`src/rtl/i2s_apb_feeder_if.sv`:
```
// Bundle between an upstream sample/control source and the I2S APB feeder,
// carrying the sample stream, control requests and the APB write port to I2S_top.
interface i2s_apb_feeder_if #(
  parameter int GAP_W = 16
);
  logic             s_valid;
  logic [31:0]      s_data;
  logic             s_ready;
  logic             ctrl_wr;
  logic [31:0]      ctrl_word;
  logic             stream_en;
  logic [GAP_W-1:0] gap_cycles;
  logic             penable;
  logic             pwrite;
  logic [31:0]      paddr;
  logic [31:0]      pwdata;
  logic             busy;
  logic [15:0]      sent_count;

  modport master (
    output s_valid, s_data, ctrl_wr, ctrl_word, stream_en, gap_cycles,
    input  s_ready, penable, pwrite, paddr, pwdata, busy, sent_count
  );

  modport slave (
    input  s_valid, s_data, ctrl_wr, ctrl_word, stream_en, gap_cycles,
    output s_ready, penable, pwrite, paddr, pwdata, busy, sent_count
  );
endinterface

```
`src/rtl/i2s_apb_feeder.sv`:
```
// Buffers audio samples and feeds them, plus queued control words, to I2S_top
// as two-cycle APB writes, with a programmable idle gap after each data write.
module i2s_apb_feeder #(
  parameter int FIFO_DEPTH = 4,
  parameter int GAP_W      = 16
) (
  input logic             pclk,
  input logic             preset,
  i2s_apb_feeder_if.slave bus
);
  localparam int PTR_W = $clog2(FIFO_DEPTH);
  localparam int CNT_W = PTR_W + 1;

  localparam logic [2:0] IDLE        = 3'd0;
  localparam logic [2:0] CFG_SETUP   = 3'd1;
  localparam logic [2:0] CFG_ACCESS  = 3'd2;
  localparam logic [2:0] DATA_SETUP  = 3'd3;
  localparam logic [2:0] DATA_ACCESS = 3'd4;

  localparam logic [31:0] ADDR_TX   = 32'h0000_0000;
  localparam logic [31:0] ADDR_CTRL = 32'h0000_0004;

  logic [2:0]       state;
  logic [2:0]       state_nxt;
  logic [31:0]      mem [FIFO_DEPTH];
  logic [PTR_W-1:0] wr_ptr;
  logic [PTR_W-1:0] rd_ptr;
  logic [CNT_W-1:0] count;
  logic             full;
  logic             empty;
  logic             push;
  logic             pop;
  logic [31:0]      shadow;
  logic             ctrl_pend;
  logic [GAP_W-1:0] gap_cnt;
  logic [15:0]      sent_count;
  logic             penable_q;
  logic             pwrite_q;
  logic [31:0]      paddr_q;
  logic [31:0]      pwdata_q;

  assign full  = (count == CNT_W'(FIFO_DEPTH));
  assign empty = (count == '0);
  assign push  = bus.s_valid && !full;
  assign pop   = (state == DATA_ACCESS);

  // Control writes win over data and ignore the gap; data waits for the gap to expire.
  always_comb begin
    state_nxt = state;
    case (state)
      IDLE: begin
        if (ctrl_pend)
          state_nxt = CFG_SETUP;
        else if (bus.stream_en && !empty && (gap_cnt == '0))
          state_nxt = DATA_SETUP;
      end
      CFG_SETUP:  state_nxt = CFG_ACCESS;
      DATA_SETUP: state_nxt = DATA_ACCESS;
      default:    state_nxt = IDLE;
    endcase
  end

  always_ff @(posedge pclk) begin
    if (push)
      mem[wr_ptr] <= bus.s_data;
  end

  always_ff @(posedge pclk) begin
    if (preset) begin
      state      <= IDLE;
      wr_ptr     <= '0;
      rd_ptr     <= '0;
      count      <= '0;
      shadow     <= '0;
      ctrl_pend  <= 1'b0;
      gap_cnt    <= '0;
      sent_count <= '0;
      penable_q  <= 1'b0;
      pwrite_q   <= 1'b0;
      paddr_q    <= '0;
      pwdata_q   <= '0;
    end else begin
      state <= state_nxt;

      if (push)
        wr_ptr <= wr_ptr + 1'b1;
      if (pop)
        rd_ptr <= rd_ptr + 1'b1;
      if (push && !pop)
        count <= count + 1'b1;
      else if (pop && !push)
        count <= count - 1'b1;

      // The shadow value is captured when the write launches, so a request
      // arriving anywhere during the transfer stays pending for the next one.
      if (bus.ctrl_wr) begin
        shadow    <= bus.ctrl_word;
        ctrl_pend <= 1'b1;
      end else if (state_nxt == CFG_SETUP) begin
        ctrl_pend <= 1'b0;
      end

      if (state == DATA_ACCESS)
        gap_cnt <= bus.gap_cycles;
      else if ((state == IDLE) && (gap_cnt != '0))
        gap_cnt <= gap_cnt - 1'b1;

      if (state == DATA_ACCESS)
        sent_count <= sent_count + 16'd1;

      // APB outputs are registered alongside the state so they hold across SETUP->ACCESS.
      case (state_nxt)
        CFG_SETUP: begin
          penable_q <= 1'b0;
          pwrite_q  <= 1'b1;
          paddr_q   <= ADDR_CTRL;
          pwdata_q  <= shadow;
        end
        DATA_SETUP: begin
          penable_q <= 1'b0;
          pwrite_q  <= 1'b1;
          paddr_q   <= ADDR_TX;
          pwdata_q  <= mem[rd_ptr];
        end
        CFG_ACCESS, DATA_ACCESS: begin
          penable_q <= 1'b1;
        end
        default: begin
          penable_q <= 1'b0;
          pwrite_q  <= 1'b0;
          paddr_q   <= '0;
          pwdata_q  <= '0;
        end
      endcase
    end
  end

  assign bus.s_ready    = !full;
  assign bus.penable    = penable_q;
  assign bus.pwrite     = pwrite_q;
  assign bus.paddr      = paddr_q;
  assign bus.pwdata     = pwdata_q;
  assign bus.sent_count = sent_count;
  assign bus.busy       = (state != IDLE) || ctrl_pend || (gap_cnt != '0);
endmodule
```
`src/flat_wrapper.sv`:
```
// flat-port wrapper written by rule: the top's interface ports become plain ports
module i2s_apb_feeder_flat 
#(
  parameter int FIFO_DEPTH = 4,
  parameter int GAP_W      = 16
)
  (pclk, preset, bus_s_valid, bus_s_data, bus_ctrl_wr, bus_ctrl_word, bus_stream_en, bus_gap_cycles, bus_s_ready, bus_penable, bus_pwrite, bus_paddr, bus_pwdata, bus_busy, bus_sent_count);
  i2s_apb_feeder_if #(.GAP_W(GAP_W)) bus_i ();
  input logic pclk;
  input logic preset;
  input wire logic [$bits(bus_i.s_valid)-1:0] bus_s_valid;
  input wire logic [$bits(bus_i.s_data)-1:0] bus_s_data;
  input wire logic [$bits(bus_i.ctrl_wr)-1:0] bus_ctrl_wr;
  input wire logic [$bits(bus_i.ctrl_word)-1:0] bus_ctrl_word;
  input wire logic [$bits(bus_i.stream_en)-1:0] bus_stream_en;
  input wire logic [$bits(bus_i.gap_cycles)-1:0] bus_gap_cycles;
  output wire logic [$bits(bus_i.s_ready)-1:0] bus_s_ready;
  output wire logic [$bits(bus_i.penable)-1:0] bus_penable;
  output wire logic [$bits(bus_i.pwrite)-1:0] bus_pwrite;
  output wire logic [$bits(bus_i.paddr)-1:0] bus_paddr;
  output wire logic [$bits(bus_i.pwdata)-1:0] bus_pwdata;
  output wire logic [$bits(bus_i.busy)-1:0] bus_busy;
  output wire logic [$bits(bus_i.sent_count)-1:0] bus_sent_count;
  assign bus_i.s_valid = bus_s_valid;
  assign bus_i.s_data = bus_s_data;
  assign bus_i.ctrl_wr = bus_ctrl_wr;
  assign bus_i.ctrl_word = bus_ctrl_word;
  assign bus_i.stream_en = bus_stream_en;
  assign bus_i.gap_cycles = bus_gap_cycles;
  assign bus_s_ready = bus_i.s_ready;
  assign bus_penable = bus_i.penable;
  assign bus_pwrite = bus_i.pwrite;
  assign bus_paddr = bus_i.paddr;
  assign bus_pwdata = bus_i.pwdata;
  assign bus_busy = bus_i.busy;
  assign bus_sent_count = bus_i.sent_count;
  i2s_apb_feeder #(.FIFO_DEPTH(FIFO_DEPTH), .GAP_W(GAP_W)) u_core (.pclk(pclk), .preset(preset), .bus(bus_i));
endmodule
```
`config.mk`:
```
export PLATFORM = asap7
export DESIGN_NAME = i2s_apb_feeder_flat
export DESIGN_NICKNAME = d
export VERILOG_FILES = /design/src/rtl/i2s_apb_feeder_if.sv /design/src/rtl/i2s_apb_feeder.sv /design/src/flat_wrapper.sv
export SDC_FILE = /design/constraint.sdc
export NUM_CORES = 1
export LEC_CHECK = 0
export ABC_AREA = 1
export BUFFER_PORTS_ARGS = -buffer_cell BUFx2_ASAP7_75t_R
export CAP_MARGIN = 20
export CORE_MARGIN = 1.2
export CORE_UTILIZATION = 30
export CORNER = BC
export CTS_BUF_LIST = BUFx4_ASAP7_75t_R BUFx8_ASAP7_75t_R
export DETAILED_ROUTE_END_ITERATION = 8
export PLACE_DENSITY = 0.56
export SYNTH_ARGS = -nofsm -noshare
export SYNTH_HDL_FRONTEND = slang
export SYNTH_SLANG_ARGS = --single-unit
```
`constraint.sdc`:
```
# times in ps, capacitances in fF
create_clock -name pclk -period 210 [get_ports pclk]
set_input_delay 10.5 -clock pclk [delete_from_list [all_inputs] [get_ports pclk]]
set_output_delay 10.5 -clock pclk [all_outputs]
set_load 1 [all_outputs]
```
# ---- Word-level counts from Yosys, hierarchy flattened
# Memory sizes are Yosys's and may differ from the RTL's. A register that Yosys moved wholly into a read port is not among the register bits.
# Index checks and enable logic that the tools add are counted.
dict set report word_totals {
  ff_bits 141
  ram_bits 128
  in_bits 85
  out_inout_bits 84
  wordCells 66
  memories 1
}
# memory words width rd rd_ports_with_merged_regs write_ports line_no
set memory_table {}
lappend memory_table {u_core.mem 4 32 1 1 1 i2s_apb_feeder.sv:25} ;# logic [31:0] mem [FIFO_DEPTH];
dict set report classes {
  n_addsub 6
  eq_ne 8
  muxes 17
  n_reduce_logical 22
}
# cell count
set ops {}
lappend ops {{case mux 32 bit (3 select lines)} 1}
lappend ops {{case mux 32 bit (2 select lines)} 1}
lappend ops {{2-to-1 mux 16 bit} 2}
lappend ops {{adder 16 x 1 -> 16 bit (second input constant)} 1}
lappend ops {{logical NOT 16 bit} 1}
lappend ops {{nonzero test 16 bit} 1}
lappend ops {{subtractor 16 x 1 -> 16 bit (second input constant)} 1}
lappend ops {{2-to-1 mux 3 bit} 4}
lappend ops {{equality test 3 x 2 -> 1 bit (second input constant)} 3}
lappend ops {{equality test 3 bit (second input constant)} 3}
lappend ops {{case mux 3 bit (3 select lines)} 1}
lappend ops {{equality test 3 x 1 -> 1 bit (second input constant)} 2}
lappend ops {{logical AND 1 bit} 6}
lappend ops {{logical NOT 3 bit} 2}
lappend ops {{nonzero test 2 bit} 3}
lappend ops {{2-to-1 mux 1 bit} 5}
lappend ops {{adder 2 x 1 -> 2 bit (second input constant)} 2}
lappend ops {{logical NOT 1 bit} 4}
lappend ops {{2-to-1 mux 2 bit} 2}
lappend ops {{OR reduction 2 bit} 2}
lappend ops {{adder 3 x 1 -> 3 bit (second input constant)} 1}
lappend ops {{nonzero test 3 bit} 1}
lappend ops {{subtractor 3 x 1 -> 3 bit (second input constant)} 1}
lappend ops {{logical OR 1 bit} 2}
lappend ops {{case mux 1 bit (2 select lines)} 1}

# ---- Logic depth before layout (Yosys ltp)
# Gate-level depths: netlist of the first run.
dict set report depth {
  depth_word 10
  ltp_mapped 10
  mapped_depth_nobuf 10
}

# ---- Worst setup path before layout of the first run
# Ideal clock, no wire load.
dict set report synth_path {
  path_kind {register -> register}
  start {register u_core.gap_cnt[0]}
  end {register u_core.gap_cnt[4]}
  setup_time_ps 11.6
  arrival_time_ps 183.6
  t_required_ps 198.4
  setup_slack_ps 14.8
  path_stages_with_launch 10
  n_path_buf 1
  synth_period_minus_slack_ps 195.2
  cell_sequence {DFFHQNx1 NAND2x2 NOR2x2 NAND2x2 OAI21x1 NAND2x2 INVx4 BUFx12f OAI21x1 AOI21x1}
}
dict set report synth_between {
  elab_chain_cells 3
  elab_cells_between_ends 6
  cone_classes {1 x add/sub; 2 x mux; 3 x reduce/logical}
}
# element line_no
set synth_lines {}
lappend synth_lines {{from (decl)} i2s_apb_feeder.sv:35} ;# logic [GAP_W-1:0] gap_cnt;
lappend synth_lines {{from (signal assigned)} i2s_apb_feeder.sv:104} ;# gap_cnt <= bus.gap_cycles;
lappend synth_lines {{from (signal assigned)} i2s_apb_feeder.sv:106} ;# gap_cnt <= gap_cnt - 1'b1;
lappend synth_lines {{subtractor 16 x 1 -> 16 bit / nonzero test 16 bit (equally long branches)} {i2s_apb_feeder.sv:106, i2s_apb_feeder.sv:105}}
lappend synth_lines {{2-to-1 mux 16 bit / logical AND 1 bit (equally long branches)} i2s_apb_feeder.sv:105} ;# else if ((state == IDLE) && (gap_cnt != '0))
lappend synth_lines {{2-to-1 mux 16 bit / nonzero test 2 bit (equally long branches)} --}
# Parallel ways exist; a longest one is shown, timed or not. The select of a mux whose other input is x is not followed.
# A chain may end at the register's enable or synchronous reset.

# ---- Final worst setup path of the first run
dict set report layout_path {
  start {register u_core.gap_cnt[11]}
  end {output bus_busy}
}
dict set report layout_between {
  elab_chain_cells 2
}
# element line_no
set layout_lines {}
lappend layout_lines {{nonzero test 16 bit} i2s_apb_feeder.sv:144} ;# assign bus.busy = (state != IDLE) || ctrl_pend || (gap_cnt != '0);
lappend layout_lines {{logical OR 1 bit} i2s_apb_feeder.sv:144}
lappend layout_lines {{to (decl)} flat_wrapper.sv:22} ;# output wire logic [$bits(bus_i.busy)-1:0] bus_busy;
# No other way between the ends.

==> results.cfg, run 1 <==
[status]
status = completed

[worst_setup_path]
cp-start-kind = flip-flop
required_ps = 200
crit_top_cell = BUFx3
r2r_start = u_core.gap_cnt[0]$_SDFFE_PP0P_
rrSetupSlack_ps = 7
critPathMaxStageDelay_ps = 39
worstReg2RegEnd = u_core.gap_cnt[8]$_SDFFE_PP0P_
crit_slowest_cell = DFFHQNx1
crit_chain = BUFx3 > AND3x4 > AND4x2 > NAND3x1 > BUFx3
critPathKind = flip-flop to primary output
worst-r2r-cell-count = 10
worstPathMaxFanout = 4
arrival_ps = 193
endpoint_kind = primary output

[drt]
wl_per_cell_um = 2.02
drt_first_iter_violations = 164
first_pass_iters = 4
vias_per_cell = 6.38
drc = 0
ant_nets = 0
wirelength_um = 4100
dr_total_vias = 12900

[final_layout]
regArea_sq_um = 70.0
drive_gt1_frac = 0.467
syn_to_final_growth_pct = 27.2
multi_input_area_sq_um = 83.8
fin_util = 0.389
nNetsFinal = 1918
nFillCells = 2809
n_antenna_cell = 0

[global_routing]
grt_pass1_wl_um = 6370
grt_use_total = 0.0698
grt_max_degree = 65
grt_pass1_vias = 12400
grt-ovfl-total = 0

[clock_tree]
cts_made_buffers = 29
path_clk_slew_ps = 13
htree_levels = 1
clockBufferDepth = 3
cts_tree = done
clock_latency_ps = 65
cts_sinks = 240
root_buffer = BUFx8

[timing]
worstMarginPinSlew_ps = 125
finalMaxSlewViolations = 0
layout_min_cycle_time_ps = 203
max_freq_mhz = 4920
setup_viol = 0
grt_setup_unrepaired = true
hold_viol = 0
slew_headroom = 0.608
setup_ws_ps = 6.78
min_period_over_period = 0.968
setup_tns_ps = 0
skew_ps = 4.46

[floorplanning]
ios = 169
initial_core_util = 0.306
core_sq_um = 559
die_h_um = 26.3
dieArea_sq_um = 691
row_count = 87
fp.dieW_um = 26.3

[synthesis]
ys_seq_elements = 240
yosys_warnings = 1
syn_area_sq_um = 171
syn_avg_cell_area_sq_um = 0.130
yosysSeqAreaShare = 0.409
synth_top_area_frac = 0.409
synth_largest_area_cell = DFFHQNx1
yosys.cell_types.count = 39
synthFlopType = DFFHQNx1
synthArstFlopShare = 0
syn_inst = 1318
synth_area_leaders = DFFHQNx1 41%, NOR2x1 10%, OA21x2 6.4%

[worst_hold_path]
min-delay-start = bus_s_data[16]
hold_path_class = input port to flip-flop
hold-path-cell-count = 5
holdPathEnd = u_core.mem[1][16]$_DFFE_PP_

[power_and_ir_drop]
p_leak_nw = 135
ir_drop_mv = 10.1
p_per_area_nw_per_um2 = 29900

[flow_run]
drv_cap = 0

[place]
place_hpwl_um = 2780
post-place-ws_ps = 12.8
io_buffers = 137
gp_congestion = 0.543
area by class of cell:
| class | instances | area share |
|---|---|---|
| well taps | 174 | 0.0233 |
| inverters | 121 | 0.0253 |
| flip-flops and latches | 240 | 0.321 |
| repair buffers | 571 | 0.203 |
| tie cells | 31 | 0.00623 |
| multi-input cells | 839 | 0.385 |
| clock inverters | 3 | 0.000870 |
| clock buffers | 49 | 0.0347 |
critical path, delay by kind of cell, from the launching register on:
family	cells	cell delay [ps]
buffers and inverters	2	31
flip-flops	1	39
AND/OR/NAND/NOR	3	57
worst max-delay path by stage:
stage | startpoint | end | slack [ps]
floorplan | u_core.gap_cnt[0]$_SDFFE_PP0P_ | u_core.gap_cnt[4]$_SDFFE_PP0P_ | 15
global placement | u_core.gap_cnt[0]$_SDFFE_PP0P_ | u_core.bus.pwdata[10]$_SDFFE_PP0N_ | 15
detailed placement | u_core.gap_cnt[0]$_SDFFE_PP0P_ | u_core.bus.pwdata[5]$_SDFFE_PP0N_ | 13
CTS | u_core.gap_cnt[12]$_SDFFE_PP0P_ | bus_busy | 0.05
global route | u_core.gap_cnt[0]$_SDFFE_PP0P_ | bus_busy | -2
finish | u_core.gap_cnt[11]$_SDFFE_PP0P_ | bus_busy | 7
cells in the mapped netlist, types with 3 or more instances:
library cell    n
BUFx2          83
AO21x2         56
NAND3x1         5
INVx2           5
INVx1         112
OAI21x1        85
BUFx6f          3
DFFHQNx1      240
NAND2x1        91
NAND2x2         7
AND3x1         54
OA211x2        34
AOI211x1        3
NOR2x1        198
OA21x2        107
AND4x1          6
AND2x4          4
AO21x1         98
BUFx12f        16
BUFx3          15
AND3x2          3
AOI21x1        55
INVx3           3
AND2x2          9
NOR2x2          4
AOI22x1         4
OR4x1           3
where the power goes:
group          switching [mW]  total [mW]  internal [mW]
Clock                   0.633        1.54          0.908
Combinational            1.03        2.29           1.26
Sequential              0.310        2.69           2.38
Total                    1.97        6.51           4.54
timing repair:
action,CTS,global route
pin swaps,3,9
hold buffers,334,16
setup buffers,6,12
resized for setup,2,3
setup endpoints to repair,1,16
endpoints found under the hold margin,189,16
registers in the layout, indices dropped and copies added (netlist names), named ones only:
register,count
u_core.bus.pwrite,1
u_core.shadow,32
u_core.bus.pwdata,32
u_core.ctrl_pend,1
u_core.rd_ptr,2
u_core.state,3
u_core.bus.penable,1
u_core.bus.paddr,1
u_core.count,3
u_core.gap_cnt,16
u_core.mem,128
u_core.wr_ptr,2
u_core.bus.sent_count,16
metrics by stage:
step / instance area (sq um) / power (mW) / hold slack (ps) / instances
final: 218 / 6.51 / 3.46 / 2028
after global routing: 218 / 6.72 / 0.275 / 2028
after CTS: 215 / 6.40 / -7.07 / 2000
after detailed placement: 183 / 4.57 / 27.5 / 1608
after global placement: 183 / 4.56 / 27.5 / 1608
after floorplan: 172 / 4.33 / 14.1 / 1348
routing by layer:
metal	vias up	routed length (um)	GRT usage
M6	0	0	0
M4	129	301	0.0202
M1	5309	-	-
M5	0	133	0.0165
M3	532	1970	0.140
M7	-	0	0
M2	6964	1690	0.163
cells by family (layout without fill, tap and decap cells):
kind of cell | count (synthesis) | count (layout) | synth area share
other | 1 | 31 | 0.000256
buffers and inverters | 238 | 744 | 0.102
XOR/XNOR | 4 | 4 | 0.00375
flip-flops | 240 | 240 | 0.409
AND/OR/NAND/NOR | 389 | 389 | 0.209
AO/OA/AOI/OAI | 446 | 446 | 0.276
cell usage in the layout, fill, tap and decap left out, drive strengths merged:
| master | synthesis | routed |
|---|---|---|
| AOI22 | 4 | 4 |
| AOI211 | 3 | 3 |
| OAI21 | 85 | 85 |
| AO22 | 1 | 1 |
| AO32 | 1 | 1 |
| OR3 | 1 | 1 |
| XOR2 | 2 | 2 |
| OA21 | 107 | 107 |
| AO21 | 154 | 154 |
| NAND3 | 6 | 6 |
| AND3 | 57 | 57 |
| OR4 | 3 | 3 |
| INV | 121 | 124 |
| TIELO | 1 | 31 |
| AND4 | 6 | 6 |
| OR2 | 1 | 1 |
| AOI21 | 55 | 55 |
| AOI221 | 1 | 1 |
| XNOR2 | 2 | 2 |
| OAI22 | 1 | 1 |
| AND2 | 13 | 13 |
| BUF | 117 | 620 |
| OA211 | 34 | 34 |
| NAND2 | 98 | 98 |
| DFFHQN | 240 | 240 |
| NOR2 | 202 | 202 |
| NOR3 | 2 | 2 |
Power figures use the tool's default switching activity.
==> run 2, diff against run 1 <==
- PLACE_DENSITY: 0.56 -> not set
- clock period: 210 -> 200 ps (I/O delays scaled with it)
==> run 2 against run 1 <==
The run now ends with setup timing unresolved. Clock power is 3% higher. Hold slack lost 0.47 ps. Power rose by 2.4%. Combinational power hardly changed. Register-to-register slack lost 9 ps. Largest power group unchanged.
==> results.cfg, run 2 (synthesis results as in run 1) <==
[status]
status = complete, but fails checks
violations = setup timing

[worst_setup_path]
crit_slowest_cell = DFFHQNx1
arrival_ps = 192
critPathKind = flip-flop to primary output
r2r_start = u_core.gap_cnt[6]$_SDFFE_PP0P_
critPathMaxStageDelay_ps = 45
worst-r2r-cell-count = 11
rrSetupSlack_ps = -2
worstPathMaxFanout = 4
worstReg2RegEnd = u_core.bus.pwdata[30]$_SDFFE_PP0N_
endpoint_kind = primary output
cp-start-kind = flip-flop
required_ps = 190
crit_chain = AND3x1 > AND4x1 > NAND3x1 > BUFx3

[clock_tree]
clock_latency_ps = 65
cts_tree = done
path_clk_slew_ps = 12
htree_levels = 1
cts_made_buffers = 28
cts_sinks = 240
root_buffer = BUFx8
clockBufferDepth = 3

[timing]
slew_headroom = 0.567
worstMarginPinSlew_ps = 138
skew_ps = 4.47
grt_setup_unrepaired = true
setup_ws_ps = -2.07
hold_viol = 0
finalMaxSlewViolations = 0
max_freq_mhz = 4950
layout_min_cycle_time_ps = 202
min_period_over_period = 1.01
setup_viol = 10

[drt]
dr_total_vias = 13000
vias_per_cell = 6.48
ant_nets = 0
first_pass_iters = 4
drt_first_iter_violations = 138
wl_per_cell_um = 1.99
drc = 0
wirelength_um = 4000

[power_and_ir_drop]
p_leak_nw = 134
power_mw = 6.67
ir_drop_mv = 10.1
p_per_area_nw_per_um2 = 30800

[floorplanning]
core_sq_um = 559
dieArea_sq_um = 691
row_count = 87
initial_core_util = 0.306
die_h_um = 26.3
ios = 169
fp.dieW_um = 26.3

[final_layout]
largest-register = u_core.mem
syn_to_final_growth_pct = 26.4
fin_util = 0.387
final_common_cell = BUFx2
n_antenna_cell = 0
largest_register_ffs = 128
nNetsFinal = 1897
stdcell_area_sq_um = 216
drive_gt1_frac = 0.460
final_cell_mix = 475 x BUFx2, 238 x DFFHQNx1, 198 x NOR2x1

[worst_hold_path]
hold-path-cell-count = 5
min-delay-start = bus_s_data[15]
holdPathEnd = u_core.mem[1][15]$_DFFE_PP_
hold_path_class = input port to flip-flop

[place]
place_hpwl_um = 2740
placed_area_sq_um = 183
gp_congestion = 0.550
io_buffers = 137

[global_routing]
grt_pass1_vias = 12400
grt_max_degree = 65
grt-ovfl-total = 0
grt_use_total = 0.0676
grt_pass1_wl_um = 6230

[flow_run]
drv_cap = 0
-- run 2: changes by cell type in the layout (fill, tap and decap cells not counted), moves of 2 or more --
cell,before,now
BUFx4,14,11
BUFx3,60,48
INVx2,8,10
BUFx2,486,475
AND2x6,0,2
AND2x4,5,3
-- run 2: where the power goes --
group,total (mW),switching (mW),internal [mW]
logic,2.27,1.05,1.22
clock network,1.58,0.658,0.919
registers,2.82,0.328,2.50
total,6.67,2.03,4.63
-- run 2: timing repair --
action                                  4_1_cts  5_1_grt
setup buffers                                 6        3
endpoints found under the hold margin       186        6
gates resized for setup                       2        9
gates cloned                                  0        2
pin swaps                                     6        4
hold buffers                                333        6
endpoints found under the setup margin        1       39
-- run 2: worst max path at each step --
stage          cells after the start  slack [ps]                       startpoint                              end
3_3_place_gp                      10           4   u_core.gap_cnt[0]$_SDFFE_PP0P_  u_core.gap_cnt[12]$_SDFFE_PP0P_
4_1_cts                            6          -9   u_core.gap_cnt[6]$_SDFFE_PP0P_                         bus_busy
6_report                           4          -2  u_core.gap_cnt[13]$_SDFFE_PP0P_                         bus_busy
5_1_grt                            6         -11   u_core.gap_cnt[6]$_SDFFE_PP0P_                         bus_busy
3_5_place_dp                      10           4   u_core.gap_cnt[0]$_SDFFE_PP0P_  u_core.gap_cnt[12]$_SDFFE_PP0P_
2_1_floorplan                      9           5   u_core.gap_cnt[0]$_SDFFE_PP0P_   u_core.gap_cnt[4]$_SDFFE_PP0P_
-- run 2: stage by stage --
step	setup WS, ps	cells	hold slack, ps	setup TNS [ps]
after detailed placement	4.36	1607	26.8	0
after global placement	3.91	1607	27.0	0
after floorplan	4.76	1348	13.6	0
after CTS	-9.48	1995	-5.66	-9.48
final	-2.07	2006	2.99	-9.05
after global routing	-11.3	2006	0.530	-123
-- run 2: critical path, delay by kind of cell (launching register included) --
| kind | cells | cell delay, ps |
|---|---|---|
| simple gates | 3 | 67 |
| flops | 1 | 45 |
| buf+inv | 1 | 15 |
-- run 2: area by class of cell --
| type | instances | area [sq um] |
|---|---|---|
| inverter | 121 | 5.51 |
| tap | 174 | 5.07 |
| fill | 2732 | 343 |
| sequential | 240 | 70.0 |
| timing repair buffer | 550 | 42.9 |
| clock buffer | 46 | 7.25 |
| tie | 31 | 1.36 |
| multi-input combinational | 840 | 84.0 |
| clock inverter | 4 | 0.233 |
-- run 2: metal layers --
metal / vias up / wire length [um] / track usage
M5: 0 / 127 / 0.0149
M7: - / 0 / 0
M2: 7073 / 1710 / 0.163
M3: 542 / 1870 / 0.134
M6: 0 / 0 / 0
M1: 5267 / - / -
M4: 123 / 288 / 0.0166
==> run 3, diff against run 2 <==
- MAX_ROUTING_LAYER: not set -> M5
- clock period: 200 -> 250 ps (I/O delays scaled with it)
==> run 3 against run 2 <==
The run now ends clean. Clock power down 19%. Sequential share of layout area up 0.80 points. Critical path depth up 5. Cell area is 2.4% lower. Clock-buffer cell count up 3. Register-to-register slack gained 17 ps. Sequential power decreased by 20%. Non-clock buffer count is 49 lower. Setup slack gained 17 ps. Combinational power fell by 26%. Power shrank 22%. First-iteration DRC count is 64% higher. Largest cell class unchanged.
==> results.cfg, run 3 (synthesis results as in run 1) <==
[drt]
first_pass_iters = 3
vias_per_cell = 6.51
wl_per_cell_um = 2.06
dr_total_vias = 12700
ant_nets = 0
wirelength_um = 4040
drc = 0
drt_first_iter_violations = 226

[final_layout]
syn_to_final_growth_pct = 23.4
stdcell_count = 1958
nNetsFinal = 1847
largest_register_ffs = 128
final_common_cell = BUFx2
largest-register = u_core.mem
n_antenna_cell = 0
drive_gt1_frac = 0.446
final_cell_mix = 464 x BUFx2, 237 x DFFHQNx1, 198 x NOR2x1

[power_and_ir_drop]
p_leak_nw = 128
seq_power_share = 0.435
power_mw = 5.23
p_sw_mw = 1.59
netSwitchingFraction = 0.305
ir_drop_mv = 7.19
clockPowerShare = 0.245
p_comb_frac = 0.321
p_int_mw = 3.64
p_per_area_nw_per_um2 = 24800

[global_routing]
grt_max_degree = 65
grt_pass1_wl_um = 6320
grt-ovfl-total = 0
grt_pass1_vias = 12100
grt_use_total = 0.0896

[clock_tree]
htree_levels = 1
root_buffer = BUFx8
cts_made_buffers = 28
path_clk_slew_ps = 11
cts_sinks = 240
clock_latency_ps = 64
clockBufferDepth = 3
cts_tree = done

[worst_setup_path]
cp-start-kind = flip-flop
worstPathMaxFanout = 14
required_ps = 306
critPathKind = flip-flop to flip-flop
arrival_ps = 291
endpoint_kind = flip-flop

[floorplanning]
core_sq_um = 559
ios = 169
die_h_um = 26.3
initial_core_util = 0.306
dieArea_sq_um = 691
fp.dieW_um = 26.3
row_count = 87

[timing]
setup_viol = 0
setup_ws_ps = 15.4
grt_setup_unrepaired = false
finalMaxSlewViolations = 0
slew_headroom = 0.520
skew_ps = 4.63
min_period_over_period = 0.938
hold_slack_ps = 3.38
max_freq_mhz = 4260
layout_min_cycle_time_ps = 235
hold_viol = 0
setup_tns_ps = 0
worstMarginPinSlew_ps = 154

[status]
status = completed

[place]
place_hpwl_um = 2730
io_buffers = 137
dp.cells = 1575
post-place-ws_ps = 21.4
gp_congestion = 0.594

[flow_run]
drv_cap = 0

[worst_hold_path]
hold_path_class = input port to flip-flop
## run 3: per-layer routing
metal / part of all wire / wire (um) / vias up / global-route usage
M7: 0 / 0 / - / -
M6: 0 / 0 / 0 / -
M5: 0.028 / 113 / 0 / 0.0139
M4: 0.070 / 283 / 104 / 0.0155
M3: 0.48 / 1920 / 525 / 0.137
M2: 0.43 / 1720 / 6945 / 0.168
M1: - / - / 5168 / -
## run 3: path summary, 6_finish.rpt
check,startpoint,endpoint,slack (ps),cells past startpoint
setup / recovery,u_core.state[2]$_SDFF_PP0_,u_core.gap_cnt[14]$_SDFFE_PP0P_,15,9
hold / removal,bus_s_data[29],u_core.mem[3][29]$_DFFE_PP_,3,5
setup reg to reg,u_core.state[2]$_SDFF_PP0_,u_core.gap_cnt[14]$_SDFFE_PP0P_,15,9
hold reg to reg,u_core.bus.pwrite$_SDFFE_PP0N_,u_core.bus.pwrite$_SDFFE_PP0N_,37,1
## run 3: cell type report
cell class                 count  area, sq um
tie                           31         1.36
clock buffer                  49         7.48
sequential                   240         70.0
tap                          174         5.07
inverter                     121         5.51
fill                        2681          348
multi-input combinational    839         83.6
clock inverter                 3        0.190
timing repair buffer         501         37.9
## run 3: power by group through the flow
stage	clock, mW	sequential, mW	combinational [mW]
after detailed placement	0	2.32	1.45
after floorplan	0	2.29	1.35
final	1.28	2.27	1.68
after global placement	0	2.31	1.44
after global routing	1.35	2.29	1.76
after CTS	1.30	2.27	1.66
## run 3: repair_timing
item,CTS,global route
hold endpoints to repair,192,1
hold buffers,326,1
resized for setup,0,2
setup buffers,0,4
endpoints found under the setup margin,0,1
## run 3: metrics by stage
stage                util  cell area (sq um)
global placement    0.320                179
floorplan               -                172
CTS                 0.377                211
global route        0.377                211
finish              0.377                211
detailed placement  0.320                179
## run 3: critical path, stage by stage (launching register included)
cell and delay (ps):
DFFHQNx1 52, INVx3 20, AND3x2 33, INVx2 27, BUFx3 32, OAI21x1 12, OAI21x1 10, BUFx2 15
AOI21x1 7, BUFx2 16
